--- src/rtl/m_store_buffer.sv ---
// Store buffer between the M stage and the memory bus. Stores are aligned and lane-positioned,
// queued in a small FIFO, and optionally write-combined into the tail entry.
module m_store_buffer #(
    parameter int unsigned DATA_W = 32,
    parameter int unsigned DEPTH  = 4,
    parameter int unsigned MERGE  = 1
) (
    input  logic                          clk,
    input  logic                          reset,
    input  logic                          st_valid,
    input  logic [1:0]                    st_size,
    input  logic [31:0]                   st_addr,
    input  logic [DATA_W-1:0]             st_data,
    input  logic                          req,
    output logic                          st_ready,
    output logic                          exc_ades,
    output logic [4:0]                    exc_code,
    output logic                          bus_valid,
    output logic [31:0]                   bus_addr,
    output logic [DATA_W/8-1:0]           bus_byteen,
    output logic [DATA_W-1:0]             bus_wdata,
    input  logic                          bus_ready,
    output logic [$clog2(DEPTH):0]        count
);

    localparam int unsigned BE_W  = DATA_W / 8;
    localparam int unsigned OFF_W = $clog2(BE_W);
    localparam int unsigned PTR_W = $clog2(DEPTH);
    localparam int unsigned CNT_W = PTR_W + 1;

    localparam logic [1:0] SZ_D = 2'b00;
    localparam logic [1:0] SZ_W = 2'b01;
    localparam logic [1:0] SZ_H = 2'b10;
    localparam logic [1:0] SZ_B = 2'b11;
    localparam logic [4:0] EXC_ADES = 5'd5;

    logic [CNT_W-1:0]  count_q, count_d;
    logic [PTR_W-1:0]  wr_ptr_q, wr_ptr_d;
    logic [PTR_W-1:0]  rd_ptr_q, rd_ptr_d;
    logic              exc_q, exc_d;
    logic [4:0]        exc_code_q, exc_code_d;

    logic [31:0]       ent_addr_q [DEPTH];
    logic [BE_W-1:0]   ent_be_q   [DEPTH];
    logic [DATA_W-1:0] ent_data_q [DEPTH];

    logic              size_ok;
    logic              misalign;
    logic [BE_W-1:0]   be_ones;
    logic [DATA_W-1:0] lane_mask;
    logic [OFF_W-1:0]  off;
    logic [OFF_W+2:0]  shamt;
    logic [BE_W-1:0]   new_be;
    logic [DATA_W-1:0] new_data;
    logic [31:0]       new_addr;
    logic [PTR_W-1:0]  tail_ptr;
    logic [DATA_W-1:0] merge_data;
    logic              st_go;
    logic              accept;
    logic              merge_hit;
    logic              do_push;
    logic              do_merge;
    logic              retire;

    // Size decode: unshifted enable pattern, alignment check, legality
    always_comb begin
        size_ok  = 1'b1;
        misalign = 1'b0;
        be_ones  = '0;
        case (st_size)
            SZ_B: be_ones = BE_W'(1);
            SZ_H: begin
                be_ones  = BE_W'(3);
                misalign = st_addr[0];
            end
            SZ_W: begin
                be_ones  = BE_W'(4'hF);
                misalign = |st_addr[1:0];
            end
            SZ_D: begin
                be_ones  = '1;
                misalign = |st_addr[2:0];
                size_ok  = (DATA_W == 64);
            end
            default: be_ones = '0;
        endcase
    end

    // Lane positioning of the incoming store
    always_comb begin
        for (int i = 0; i < int'(BE_W); i++) begin
            lane_mask[8*i +: 8] = {8{be_ones[i]}};
        end
    end

    assign off      = st_addr[OFF_W-1:0];
    assign shamt    = {off, 3'b000};
    assign new_be   = be_ones << off;
    assign new_data = (st_data & lane_mask) << shamt;
    assign new_addr = {st_addr[31:OFF_W], {OFF_W{1'b0}}};
    assign tail_ptr = wr_ptr_q - PTR_W'(1);

    // Newly enabled bytes overwrite the tail, the rest keep their old contents
    always_comb begin
        for (int i = 0; i < int'(BE_W); i++) begin
            merge_data[8*i +: 8] = new_be[i] ? new_data[8*i +: 8] : ent_data_q[tail_ptr][8*i +: 8];
        end
    end

    assign st_ready  = (count_q < CNT_W'(DEPTH));
    assign bus_valid = (count_q != '0);
    assign retire    = bus_valid && bus_ready;
    assign st_go     = st_valid && st_ready && !req;
    assign accept    = st_go && size_ok && !misalign;
    // The head is never a merge target, so at least two entries are required
    assign merge_hit = (MERGE != 0) && (count_q >= CNT_W'(2)) && (ent_addr_q[tail_ptr] == new_addr);
    assign do_merge  = accept && merge_hit;
    assign do_push   = accept && !merge_hit;

    // Next-state logic for pointers, occupancy and exception pulse
    always_comb begin
        count_d    = count_q;
        wr_ptr_d   = wr_ptr_q;
        rd_ptr_d   = rd_ptr_q;
        exc_d      = 1'b0;
        exc_code_d = '0;
        if (do_push) begin
            wr_ptr_d = wr_ptr_q + PTR_W'(1);
        end
        if (retire) begin
            rd_ptr_d = rd_ptr_q + PTR_W'(1);
        end
        count_d = count_q + CNT_W'(do_push) - CNT_W'(retire);
        if (st_go && size_ok && misalign) begin
            exc_d      = 1'b1;
            exc_code_d = EXC_ADES;
        end
    end

    always_ff @(posedge clk or negedge reset) begin
        if (!reset) begin
            count_q    <= '0;
            wr_ptr_q   <= '0;
            rd_ptr_q   <= '0;
            exc_q      <= 1'b0;
            exc_code_q <= '0;
        end else begin
            count_q    <= count_d;
            wr_ptr_q   <= wr_ptr_d;
            rd_ptr_q   <= rd_ptr_d;
            exc_q      <= exc_d;
            exc_code_q <= exc_code_d;
        end
    end

    // Entry storage; contents are don't-care after reset
    always_ff @(posedge clk) begin
        if (do_push) begin
            ent_addr_q[wr_ptr_q] <= new_addr;
            ent_be_q[wr_ptr_q]   <= new_be;
            ent_data_q[wr_ptr_q] <= new_data;
        end else if (do_merge) begin
            ent_be_q[tail_ptr]   <= ent_be_q[tail_ptr] | new_be;
            ent_data_q[tail_ptr] <= merge_data;
        end
    end

    assign bus_addr   = ent_addr_q[rd_ptr_q];
    assign bus_byteen = ent_be_q[rd_ptr_q];
    assign bus_wdata  = ent_data_q[rd_ptr_q];
    assign exc_ades   = exc_q;
    assign exc_code   = exc_code_q;
    assign count      = count_q;

endmodule

--- config.mk ---
export PLATFORM = ihp-sg13g2
export DESIGN_NAME = m_store_buffer
export DESIGN_NICKNAME = d
export VERILOG_FILES = /design/src/rtl/m_store_buffer.sv
export SDC_FILE = /design/constraint.sdc
export NUM_CORES = 1
export LEC_CHECK = 0
export CAP_MARGIN = 20
export CORE_MARGIN = 20
export CORE_UTILIZATION = 64
export CTS_BUF_LIST = sg13g2_buf_8
export DETAILED_ROUTE_END_ITERATION = 10
export DONT_BUFFER_PORTS = 1
export GPL_TIMING_DRIVEN = 0
export PLACE_DENSITY = 0.84
export RECOVER_POWER = 50
export SLEW_MARGIN = 30
export SYNTH_ARGS = -nofsm -noshare
export SYNTH_HDL_FRONTEND = slang
export SYNTH_SLANG_ARGS = --single-unit
export TNS_END_PERCENT = 50
--- constraint.sdc ---
create_clock -name clk -period 2.8 [get_ports clk]
set_input_delay 0.14 -clock clk [delete_from_list [all_inputs] [get_ports clk]]
set_output_delay 0.14 -clock clk [all_outputs]
set_load 0.1 [all_outputs]
Word-level counts from Yosys, hierarchy flattened
Memory sizes are Yosys's and may differ from the RTL's.
Index checks and enable logic that the tools add are counted.
{"block": "totals", "reg_bits": 13, "latch_bits": 0, "ram_bits": 264, "rom_bits": 0, "elab_cells": 70, "mem_count": 3}
{"memory": "ent_data_q", "depth": 4, "width": 32, "rd": 1, "rd_ports_with_merged_regs": 0, "write_ports": 1, "line_no": "45", "text": "logic [DATA_W-1:0] ent_data_q [DEPTH];"}
{"memory": "ent_addr_q", "depth": 4, "width": 30, "rd": 2, "rd_ports_with_merged_regs": 0, "write_ports": 1, "line_no": "43", "text": "logic [31:0] ent_addr_q [DEPTH];"}
{"memory": "ent_be_q", "depth": 4, "width": 4, "rd": 2, "rd_ports_with_merged_regs": 0, "write_ports": 1, "line_no": "44", "text": "logic [BE_W-1:0] ent_be_q [DEPTH];"}
{"block": "op_classes", "addsub": 5, "multipliers": 0, "div": 0, "n_lt_le_gt_ge": 2, "n_eq_ne": 8, "shift": 2, "n_mux": 20, "n_bitwise": 2, "reduce_logical": 23}
{"operator": "$and 32x32->32", "n": 1}
{"operator": "$eq 32x32->1", "n": 1}
{"operator": "$mux 32", "n": 1}
{"operator": "$mux 8", "n": 4}
{"operator": "$reduce_or 32->1", "n": 1}
{"operator": "$shl 32x5->32", "n": 1}
{"operator": "$pmux 4 s3", "n": 1}
{"operator": "$logic_and 1x1->1", "n": 9}
{"operator": "$mux 1", "n": 8}
{"operator": "$mux 4", "n": 2}
{"operator": "$reduce_and 2->1", "n": 4}
{"operator": "$add 2x1->2 const B", "n": 2}
{"operator": "$eq 2x2->1 const B", "n": 2}
{"operator": "$mux 2", "n": 2}
{"operator": "$ne 1x1->1 const B", "n": 4}
{"operator": "$or 4x4->4", "n": 1}
{"operator": "$reduce_or 2->1", "n": 2}
{"operator": "$reduce_or 4->1", "n": 1}
{"operator": "$shl 4x2->4", "n": 1}
{"operator": "$add 3x1->3", "n": 1}
{"operator": "$ge 3x2->1 const B", "n": 1}
{"operator": "$logic_not 1->1", "n": 3}
{"operator": "$lt 3x3->1 const B", "n": 1}
{"operator": "$mux 3", "n": 1}
{"operator": "7 further kinds", "n": 7}

Depth between registers and ports, before layout
Gate-level depths: netlist of run 1.
{"block": "depth", "word_depth": 12, "ltp_mapped": 16, "depth_no_buf": 9}

Worst setup path before layout of run 1
No wires, ideal clock.
{"block": "synth_path", "path_type": "reg2reg", "from": "reg wr_ptr_q[1]", "to": "mem ent_data_q[0][16]", "setup_ns": 0.122, "t_arrival_ns": 1.884, "t_required_ns": 2.678, "path_slack_ns": 0.794, "path_stages_with_launch": 14, "path_buffers": 4, "period_less_slack_ns": 2.006, "path_cell_list": "dfrbpq_1 buf_16 buf_16 mux2_1 and3_1 nor4_1 and4_1 nand4_1 nor4_2 buf_8 nand2_2 o21ai_1 buf_8 mux2_1"}
{"block": "synth_via", "elab_chain_len": 11, "elab_cells_between_ends": 20}
{"item": "start: declaration", "line_no": "38", "text": "logic [PTR_W-1:0] wr_ptr_q, wr_ptr_d;"}
{"item": "start signal: assignment", "line_no": "149", "text": "wr_ptr_q <= wr_ptr_d;"}
{"item": "$sub 2x1->2", "line_no": "101", "text": "assign tail_ptr = wr_ptr_q - PTR_W'(1);"}
{"item": "$mem_v2 4x30"}
{"item": "$eq 32x32->1", "line_no": "116", "text": "assign merge_hit = (MERGE != 0) && (count_q >= CNT_W'(2)) && (ent_addr_q[tail_ptr] == new_addr);"}
{"item": "$logic_and 1x1->1", "line_no": "116"}
{"item": "$logic_and 1x1->1 / $logic_not 1->1 (equally long branches)", "line_no": "117, 118"}
{"item": "$mux 1 / $logic_and 1x1->1 (equally long branches)", "line_no": "162, 118"}
{"item": "$mux 1", "line_no": "158", "text": "if (do_push) begin"}
{"item": "$mux 1 (not written as such)", "line_no": "164", "text": "ent_data_q[tail_ptr] <= merge_data;"}
{"item": "$reduce_and 2->1 (no source line)"}
{"item": "$reduce_or 32->1 (no source line)"}
{"item": "$mux 32 (no source line), or another cell as far along"}
{"item": "end: declaration", "line_no": "45"}
Parallel ways exist; a longest one is shown, timed or not.

Worst setup path in the final report of run 1
{"block": "layout_path", "from": "reg wr_ptr_q[1]", "to": "mem ent_addr_q[0][10] (netlist bit)"}
{"block": "layout_via", "elab_chain_len": 8}
{"item": "$sub 2x1->2", "line_no": "101"}
{"item": "$mem_v2 4x30"}
{"item": "$eq 32x32->1", "line_no": "116"}
{"item": "$logic_and 1x1->1", "line_no": "116"}
{"item": "$logic_not 1->1", "line_no": "118", "text": "assign do_push = accept && !merge_hit;"}
{"item": "$logic_and 1x1->1", "line_no": "118"}
{"item": "$mux 1", "line_no": "158"}
{"item": "$mux 1 (not written as such)", "line_no": "159", "text": "ent_addr_q[wr_ptr_q] <= new_addr;"}
{"item": "end: declaration", "line_no": "43"}
Parallel ways exist; a longest one is shown, timed or not.

==> results_dict.tcl, run 1 <==
set metrics [dict create \
    hold_viol_final 0 \
    path_clk_slew_ns 0.04 \
    timing.fmax_mhz 364 \
    clk_path_buf_depth 3 \
    clock_latency_ns 0.30 \
    max_cap_viol_count 0 \
    grt_max_degree 9 \
    nets 1636 \
    start_kind "flip-flop" \
    synth_xor_area_frac 0.0104 \
    port_buffers 0 \
    ant_nets 0 \
    worstSetupPathType "flip-flop to flip-flop" \
    grt_pass1_wl_um 85000 \
    drv_slew 0 \
    ys_seq_area_frac 0.505 \
    die_w_um 243 \
    drt_wl_total_um 58500 \
    slew-limit-headroom 0.734 \
    syn_inst 1158 \
    crit_arrival_ns 2.92 \
    power.leakage_nw 832 \
    synth_compound_gate_area_share 0.0545 \
    synth_seq_cells 272 \
    num_tap_cells 0 \
    yosysWarnings 1 \
    postPlaceCellArea_um2 28800 \
    r2r.worst_path.cells 18 \
    finalSetupViolCount 0 \
    drc 0 \
    dp_slack_ns -0.795 \
    fin_crit_ns 2.75 \
    core_area_um2 40600 \
    syn-cell-area_um2 26400 \
    fin_ws_ns 0.0514 \
    synthSimpleGateAreaFrac 0.0833 \
    pwr-share-clk 0.128 \
    post_route_cells_drive_above_1_share 0.0905 \
    synth_mux_area_frac 0.297 \
    num_vias 10600 \
    synth_comb_area_leader "multiplexers" \
    wl_per_cell_um 37.3 \
    design_area_um2 30700 \
    area_growth_pct 16.1 \
    viasPerCell 6.77 \
    powerDensity_nw_per_um2 583 \
    totalPowerFinal_mw 17.9 \
    h-tree-depth 3 \
    critPathMaxFanout 8 \
    grt.total_usage 0.128 \
    synth_cell_type_count 36 \
    diodes 0 \
    grt_overflow_total 0 \
    p_int_mw 11.6 \
    synth_area_per_cell_um2 22.8 \
    drv_fanout 0 \
    swShare 0.350 \
    cts_buffers 43 \
    combinationalPowerShare 0.419 \
    seqPwrFrac 0.453 \
    min_path_cells 2 \
    ios 150 \
    fin_skew_ns 0.0176 \
    grt_pass1_vias 10600 \
    clock-sinks 272 \
    period_share 0.982 \
    die_h_um 243 \
    cts_tree "built" \
    drt_iter0_markers 936 \
    start_util 0.651 \
    synth_flop_cell "dfrbpq_1" \
    clock-root-buffer "buf_8" \
    num_rows 53 \
    status "completed" \
    hpwl_um 44600 \
    die_area_um2 59100 \
    critPathCaptureType "flip-flop" \
    critical_path_required_ns 2.97 \
    hp-class "input port to flip-flop" \
    antenna_found_initial 0 \
    drt_first_pass_iters 4 \
    place_congestion 0.544 \
    switchingPower_mw 6.25 \
    holdWs_ns 0.0225 \
    peakVddDrop_mv 10.1 \
    worst_pin_slew_ns 0.667 \
]
area by class of cell:
class / instances / area [um^2]
Inverter: 24 / 136
Timing Repair Buffer: 95 / 1110
Fill cell: 1609 / 9910
Tie cell: 269 / 1950
Sequential cell: 272 / 13300
Clock buffer: 49 / 1160
Multi-Input combinational cell: 759 / 11800
Buffer: 101 / 1200
logic make-up after synthesis:
family	Yosys count
xor+xnor	19
buf+inv	125
flops	272
other cells	2
mux	340
simple gates	249
compound gates	151
what timing repair did:
item                                    in CTS  in global routing
pin swaps                                    2                  8
resized for setup                           33                 21
hold endpoints to repair                    65                  0
endpoints found under the setup margin     257                201
hold buffers                                26                  0
setup buffers                                4                  7
per-stage QoR:
step / instances / TNS [ns] / utilization
floorplan: 1425 / 0 / -
global placement: 1425 / 0 / 0.699
detailed placement: 1483 / -82.48 / 0.709
CTS: 1562 / 0 / 0.751
global route: 1569 / -0.205 / 0.756
finish: 1569 / 0 / 0.756
worst max-delay path, cell delays in order, from the launching register on:
cell,delay (ns)
dfrbpq_1,0.21
buf_16,0.11
buf_8,0.08
buf_4,0.13
mux2_1,0.19
a22oi_1,0.14
nor2b_2,0.16
nand4_1,0.17
or4_1,0.26
nor3_2,0.10
buf_4,0.13
buf_4,0.12
or3_1,0.10
buf_4,0.11
buf_8,0.08
buf_4,0.14
buf_2,0.14
buf_2,0.16
o21ai_1,0.09
synthesized netlist by cell type (all sizes together) (2+ instances only):
cell / count / area, um^2
a22oi: 19 / 206
nand2b: 14 / 127
buf: 101 / 1180
and4: 2 / 29.0
a21o: 7 / 88.9
or3: 3 / 38.1
or4: 3 / 43.5
xnor2: 19 / 276
nand4: 10 / 109
a221oi: 2 / 29.0
and2: 13 / 118
nor2b: 12 / 109
mux2: 256 / 4640
and3: 15 / 191
mux4: 84 / 3200
or2: 7 / 63.5
nand3b: 5 / 63.5
nand2: 86 / 631
o21ai: 94 / 853
a21oi: 29 / 263
nor3: 14 / 127
inv: 24 / 136
nor4: 9 / 109
nand3: 17 / 154
nor2: 39 / 287
dfrbpq: 272 / 13300
cells in the final DEF, fill, tap and decap left out, types with 3 or more instances in the layout:
| cell type | netlist | routed |
|---|---|---|
| nor4_1 | 8 | 7 |
| xnor2_1 | 19 | 19 |
| a22oi_1 | 19 | 19 |
| inv_1 | 23 | 23 |
| or2_1 | 7 | 7 |
| or3_1 | 3 | 3 |
| mux2_1 | 256 | 256 |
| o21ai_1 | 94 | 94 |
| nand4_1 | 10 | 10 |
| buf_2 | 27 | 38 |
| dfrbpq_1 | 272 | 272 |
| nand3b_1 | 5 | 5 |
| tielo | 1 | 5 |
| nor3_1 | 14 | 13 |
| nand2_1 | 84 | 84 |
| tiehi | 1 | 264 |
| buf_1 | 48 | 86 |
| dlygate4sd3_1 | 0 | 26 |
| buf_8 | 9 | 63 |
| nor2b_1 | 12 | 11 |
| nand2b_1 | 14 | 14 |
| nand3_1 | 17 | 17 |
| mux4_1 | 84 | 84 |
| and3_1 | 15 | 15 |
| a21oi_1 | 29 | 29 |
| and2_1 | 13 | 13 |
| buf_16 | 4 | 4 |
| buf_4 | 13 | 28 |
| or4_1 | 3 | 3 |
| a21o_1 | 7 | 7 |
| nor2_1 | 38 | 37 |
routing by layer:
| layer | vias up | global-route usage | wire length, um | share of wire |
|---|---|---|---|---|
| Metal2 | 5040 | 0.316 | 28900 | 0.49 |
| Metal5 | - | 0 | 211 | 0.0036 |
| Metal1 | 5087 | - | - | - |
| Metal3 | 479 | 0.205 | 25900 | 0.44 |
| Metal4 | 18 | 0.00503 | 3540 | 0.060 |
final timing paths:
| check | start | endpoint | slack (ns) |
|---|---|---|---|
| setup reg to reg | wr_ptr_q[1] | ent_addr_q[0][10] | 0.05 |
| min in group asynchronous | reset | rd_ptr_q[0] | 0.57 |
| setup / recovery | wr_ptr_q[1] | ent_addr_q[0][10] | 0.05 |
| hold reg to reg | ent_addr_q[2][8] | ent_addr_q[2][8] | 0.30 |
| max in group asynchronous | reset | wr_ptr_q[0] | 2.19 |
| hold / removal | st_addr[19] | ent_addr_q[1][17] | 0.02 |
power groups by stage:
stage / Combinational [mW] / Sequential, mW / Clock (mW)
floorplan: 6.18 / 7.87 / 0
global placement: 7.08 / 8.04 / 0
detailed placement: 7.30 / 8.12 / 0
CTS: 7.40 / 8.08 / 2.28
global route: 7.81 / 8.20 / 2.42
finish: 7.49 / 8.09 / 2.28
flip-flops by register name (all words and copies together), names as in the netlist:
register	count
ent_addr_q	120
exc_code	1
ent_data_q	128
rd_ptr_q	2
wr_ptr_q	2
count	3
ent_be_q	16
Power figures use the tool's default switching activity.
==> run 2: changes to the inputs <==
--- a/config.mk
+++ b/config.mk
@@ -5,6 +5,7 @@
 export SDC_FILE = /design/constraint.sdc
 export NUM_CORES = 1
 export LEC_CHECK = 0
+export ABC_AREA = 1
 export CAP_MARGIN = 20
 export CORE_MARGIN = 20
 export CORE_UTILIZATION = 64
@@ -12,7 +13,7 @@
 export DETAILED_ROUTE_END_ITERATION = 10
 export DONT_BUFFER_PORTS = 1
 export GPL_TIMING_DRIVEN = 0
-export PLACE_DENSITY = 0.84
+export PLACE_DENSITY = 0.83
 export RECOVER_POWER = 50
 export SLEW_MARGIN = 30
 export SYNTH_ARGS = -nofsm -noshare
==> run 2 against run 1 <==
  * Routed wire length grew 42%
  * Die area rose by 12%
  * Worst hold slack got worse by 0.0024 ns
  * Sequential power increased by 1%
  * Critical path depth is 7 higher
  * Critical endpoint is now ent_addr_q[1][7]
  * Highest routed layer unchanged
==> results_dict.tcl, run 2 <==
set metrics [dict create \
    status "completed" \
    drv_fanout 0 \
    crit_arrival_ns 2.84 \
    synth_commonest_cells "nand2_1 (552), dfrbpq_1 (272), nand2_2 (192)" \
    num_tap_cells 0 \
    place_congestion 0.535 \
    max_cap_viol_count 0 \
    synth_top_area_cell "dfrbpq_1" \
    syn-cell-area_um2 30300 \
    fin_skew_ns 0.0144 \
    grt_overflow_total 0 \
    fillCellCount 2089 \
    final-seq-area_um2 13300 \
    critical-path-max-stage-delay_ns 0.26 \
    postPlaceCellArea_um2 33300 \
    powerDensity_nw_per_um2 543 \
    synth_flop_cell "dfrbpq_1" \
    seqPwrFrac 0.435 \
    hpwl_um 65400 \
    critPathMostFrequentCell "nand2_2" \
    clock-sinks 272 \
    clock-root-buffer "buf_8" \
    grt_pass1_wl_um 122000 \
    post-route-util 0.751 \
    worst_pin_slew_ns 1.03 \
    drv_slew 0 \
    num_rows 56 \
    hold_viol_final 0 \
    path_clk_slew_ns 0.03 \
    ys_seq_area_frac 0.439 \
    drt_first_pass_iters 7 \
    ant_nets 0 \
    critPathCaptureType "flip-flop" \
    cp_slowest_cell "buf_1" \
    nets 2647 \
    reg_top3 "ent_data_q: 128 flops, ent_addr_q: 120 flops, ent_be_q: 16 flops" \
    antenna_found_initial 0 \
    drt_wl_total_um 83100 \
    design_area_um2 34600 \
    die_area_um2 66400 \
    power.leakage_nw 921 \
    crit_buf_inv 11 \
    synth_cell_type_count 31 \
    cts_tree "built" \
    die_w_um 258 \
    pwr-share-clk 0.125 \
    grt.total_usage 0.162 \
    core_area_um2 46000 \
    syn_inst 2118 \
    synth_area_per_cell_um2 14.3 \
    synth_top_area_share 0.439 \
    num_vias 16700 \
    clock_latency_ns 0.30 \
    slew-limit-headroom 0.588 \
    dp_slack_ns -0.819 \
    grt_max_degree 9 \
    peakVddDrop_mv 11.6 \
    finalSetupViolCount 0 \
    holdWs_ns 0.0201 \
    diodes 0 \
    synth_seq_cells 272 \
    swShare 0.430 \
    multi_input_area_um2 14000 \
    start_kind "flip-flop" \
    post_route_cells_drive_above_1_share 0.163 \
    rsz0062_at_grt "false" \
    critPathMaxFanout 8 \
    largest_reg_flops 128 \
    fin_ws_ns 0.113 \
    layout_common_cells "nand2_1 (555), dfrbpq_1 (270), tiehi (264)" \
    critical_path_required_ns 2.95 \
    area_growth_pct 14.0 \
    drc 0 \
    p_int_mw 10.7 \
    cts_buffers 43 \
    synth.area.top_cells "dfrbpq_1 (44%), nand2_1 (13%), nand2_2 (6.9%)" \
    h-tree-depth 3 \
    clk_path_buf_depth 3 \
    yosysWarnings 1 \
    viasPerCell 6.46 \
    fin_crit_ns 2.69 \
    regMostFlops "ent_data_q" \
    wl_per_cell_um 32.2 \
    yosysMostFrequentCell "nand2_1" \
    start_util 0.659 \
    timing.fmax_mhz 372 \
    grt_pass1_vias 16000 \
    period_share 0.960 \
    die_h_um 258 \
    hp-class "input port to flip-flop" \
    layout_commonest_cell "nand2_1" \
    ios 150 \
    crit_family "buffers and inverters" \
    worstSetupPathType "flip-flop to flip-flop" \
    drt_iter0_markers 1489 \
    r2r_slack_ns 0.11 \
    switchingPower_mw 8.07 \
    combinationalPowerShare 0.440 \
    port_buffers 0 \
]
## run 2: final cells by class
class                           count  area share
Buffer                            192      0.0711
Clock buffer                       49      0.0334
Timing Repair Buffer              146      0.0368
Multi-Input combinational cell   1585       0.404
Sequential cell                   272       0.385
Inverter                           67      0.0125
Tie cell                          269      0.0565
## run 2: kinds of logic after synthesis
logic type | after synthesis | share of synthesized area
flip-flops | 272 | 0.439
AND/OR/NAND/NOR | 1180 | 0.332
XOR/XNOR | 12 | 0.00574
buffers and inverters | 259 | 0.0988
other | 2 | 0.000479
AO/OA/AOI/OAI | 393 | 0.124
## run 2: power groups by stage
| stage | Clock, mW | Combinational [mW] | Sequential (mW) |
|---|---|---|---|
| floorplan | 0 | 6.05 | 7.97 |
| global placement | 0 | 7.53 | 8.13 |
| detailed placement | 0 | 8.03 | 8.18 |
| CTS | 2.31 | 8.10 | 8.13 |
| global route | 2.47 | 8.74 | 8.25 |
| finish | 2.35 | 8.25 | 8.17 |
## run 2: through the flow
| stage | TNS, ns | total power, mW | cells |
|---|---|---|---|
| CTS | 0 | 18.5 | 2580 |
| detailed placement | -108.50 | 16.2 | 2526 |
| global placement | 0 | 15.7 | 2385 |
| global route | 0 | 19.5 | 2580 |
| finish | 0 | 18.8 | 2580 |
| floorplan | 0 | 14.0 | 2385 |
## run 2: timing repair
item	in CTS	in global routing
endpoints found under the hold margin	10	0
hold buffers	4	0
pin swaps	3	8
setup buffers	1	0
endpoints found under the setup margin	267	237
gates resized for setup	33	26
## run 2: path summary, 6_finish.rpt
check | start | endpoint | depth (start not counted)
min in group asynchronous | reset | exc_code[0] | 1
worst min register to register | ent_data_q[1][5] | ent_data_q[1][5] | 2
worst min-delay path | st_addr[16] | ent_addr_q[2][14] | 2
worst max register to register | wr_ptr_q[0] | ent_addr_q[1][7] | 25
worst max-delay path | wr_ptr_q[0] | ent_addr_q[1][7] | 25
max in group asynchronous | reset | wr_ptr_q[0] | 1
## run 2: layer usage
metal	global-route usage	routed length (um)	up-vias
Metal1	-	-	7863
Metal2	0.374	36500	7638
Metal4	0.0139	7720	58
Metal3	0.269	38000	1099
Metal5	0.00288	837	-
==> run 3: changes to the inputs <==
--- a/config.mk
+++ b/config.mk
@@ -7,6 +7,7 @@
 export LEC_CHECK = 0
 export ABC_AREA = 1
 export CAP_MARGIN = 20
+export CORE_ASPECT_RATIO = 1.25
 export CORE_MARGIN = 20
 export CORE_UTILIZATION = 64
 export CTS_BUF_LIST = sg13g2_buf_8
==> run 3 against run 2 <==
  * Clock skew down 0.0039 ns
  * Critical endpoint is now ent_data_q[1][1]
  * Die area increased by 0.16%
  * Via count grew 1.4%
  * Highest routed layer unchanged
  * Routed wire length is 0.72% higher
==> results_dict.tcl, run 3 (synthesis results as in run 2) <==
set metrics [dict create \
    powerDensity_nw_per_um2 538 \
    r2r_slack_ns 0.14 \
    p_int_mw 10.7 \
    clock-sinks 272 \
    antenna_found_initial 0 \
    regMostFlops "ent_data_q" \
    num_tap_cells 0 \
    num_vias 16900 \
    design_area_um2 34700 \
    routed.top_layer "Metal5" \
    endpoint "ent_data_q[1][1]" \
    peakVddDrop_mv 13.8 \
    clock_latency_ns 0.29 \
    grt_pass1_vias 15500 \
    max_cap_viol_count 0 \
    r2r.worst_path.cells 21 \
    critPathCaptureType "flip-flop" \
    timing.rr.end "ent_data_q[1][1]" \
    critical_path_required_ns 2.97 \
    critical-path-max-stage-delay_ns 0.28 \
    combinationalPowerShare 0.440 \
    nets 2646 \
    fin_crit_ns 2.66 \
    drv_fanout 0 \
    cp-startpoint "wr_ptr_q[1]" \
    grt_max_degree 9 \
    die_h_um 283 \
    port_buffers 0 \
    clk_path_buf_depth 3 \
    post_route_cells_drive_above_1_share 0.179 \
    start_util 0.655 \
    timing.fmax_mhz 376 \
    crit_arrival_ns 2.83 \
    ant_nets 0 \
    drt_iter0_markers 1729 \
    period_share 0.949 \
    reg_top3 "ent_data_q: 128 flops, ent_addr_q: 120 flops, ent_be_q: 16 flops" \
    layout_common_cells "nand2_1 (552), dfrbpq_1 (270), tiehi (264)" \
    num_rows 63 \
    place_congestion 0.602 \
    pwr-share-clk 0.123 \
    dp_cells 2526 \
    route.metal3.wl_um 33100 \
    core_area_um2 46300 \
    finalSetupViolCount 0 \
    diodes 0 \
    drt_wl_total_um 83700 \
    rsz0062_at_grt "true" \
    swShare 0.428 \
    cp_slowest_cell "buf_1" \
    hold_viol_final 0 \
    cts_tree "built" \
    seqPwrFrac 0.437 \
    h-tree-depth 3 \
    worstSetupPathType "flip-flop to flip-flop" \
    viasPerCell 6.55 \
    hpwl_um 66700 \
    drc 0 \
    area_growth_pct 14.5 \
    drt_first_pass_iters 5 \
    wl_metal2_um 38500 \
    switchingPower_mw 8.00 \
    hp-start "st_addr[11]" \
    worst_pin_slew_ns 1.01 \
    grt_pass1_wl_um 121000 \
    largest_reg_flops 128 \
    status "completed" \
    power.leakage_nw 925 \
    critPathMaxFanout 8 \
    clock-root-buffer "buf_8" \
    cts_buffers 43 \
    finalNonFillerCells 2579 \
    hp-class "input port to flip-flop" \
    slew-limit-headroom 0.596 \
    wl_per_cell_um 32.4 \
    reg2reg_from "wr_ptr_q[1]" \
    start_kind "flip-flop" \
    dr_wl_metal4_um 11800 \
    layout_commonest_cell "nand2_1" \
    ios 150 \
    path_clk_slew_ns 0.03 \
    die_area_um2 66500 \
    grt.total_usage 0.162 \
    worstPathCellList "buf_16, inv_16, buf_4, buf_4, buf_1, nand3_1, nand2_1, nor2_2, xnor2_1, nand3_1, nor2b_1, nand2_1, nor2_2, nand3_1, buf_4, buf_8, buf_2, buf_2, buf_4, nand3_1, nand2_1" \
    fin_skew_ns 0.0105 \
    drv_slew 0 \
    die_w_um 235 \
    postPlaceCellArea_um2 33300 \
    grt_overflow_total 0 \
]
run 3: changes by cell type in the layout (fill, tap and decap cells not counted):
cell	previous run	this run
buf_1	208	171
buf_2	48	73
buf_4	30	40
nand2_1	555	552
nand2_2	189	192
buf_8	90	92
dlygate4sd3_1	4	3
nor2_1	111	110
nor2_2	43	44
run 3: final cells by class:
cell class	instances	area, um^2
buffer	192	2580
sequential	272	13300
tie	269	1950
fill	2148	11600
multi-input combinational	1585	14000
clock buffer	49	1160
inverter	67	432
timing repair buffer	145	1290
run 3: worst min path at each step:
| stage | slack (ns) | depth (start not counted) | to |
|---|---|---|---|
| 2_1_floorplan | 0.24 | 0 | count[0] |
| 3_3_place_gp | 0.24 | 0 | exc_code[0] |
| 3_5_place_dp | 0.24 | 0 | exc_code[0] |
| 4_1_cts | 0.004 | 2 | ent_addr_q[1][9] |
| 5_1_grt | 0.002 | 2 | ent_addr_q[1][9] |
| 6_report | 0.02 | 2 | ent_addr_q[1][9] |
run 3: what timing repair did:
action                                  4_1_cts  5_1_grt
setup buffers                                 1        0
pin swaps                                     2        5
endpoints found under the hold margin        12        0
cloned                                        0        0
resized for setup                            29       49
endpoints found under the setup margin      265      230
hold buffers                                  3        0
run 3: worst max-delay path, delay by kind of cell (launching register included):
kind,cells,cell delay (ns)
XOR/XNOR,1,0.16
buffers and inverters,10,1.20
flip-flops,1,0.20
AND/OR/NAND/NOR,10,0.97
run 3: power groups by stage:
stage,Sequential [mW],Combinational [mW],Clock (mW)
final,8.17,8.22,2.31
after global routing,8.25,8.74,2.43
after CTS,8.14,8.13,2.29
after detailed placement,8.19,8.06,0
after global placement,8.13,7.57,0
after floorplan,7.97,6.05,0
run 3: per-stage QoR:
stage	setup TNS, ns	power [mW]	hold slack [ns]	worst slack, ns	utilization
floorplan	0	14.0	0.237	0.772	-
global placement	0	15.7	0.242	0.235	0.697
detailed placement	-96.94	16.2	0.242	-0.719	0.719
CTS	0	18.6	0.00401	0.00559	0.747
global route	-0.00777	19.4	0.00232	-0.00505	0.750
finish	0	18.7	0.0249	0.142	0.750
run 3: per-layer routing:
metal / global-route usage / vias to the layer above
Metal4: 0.0288 / 41
Metal2: 0.418 / 7720
Metal1: - / 7859
Metal3: 0.225 / 1275
Metal5: 0 / -
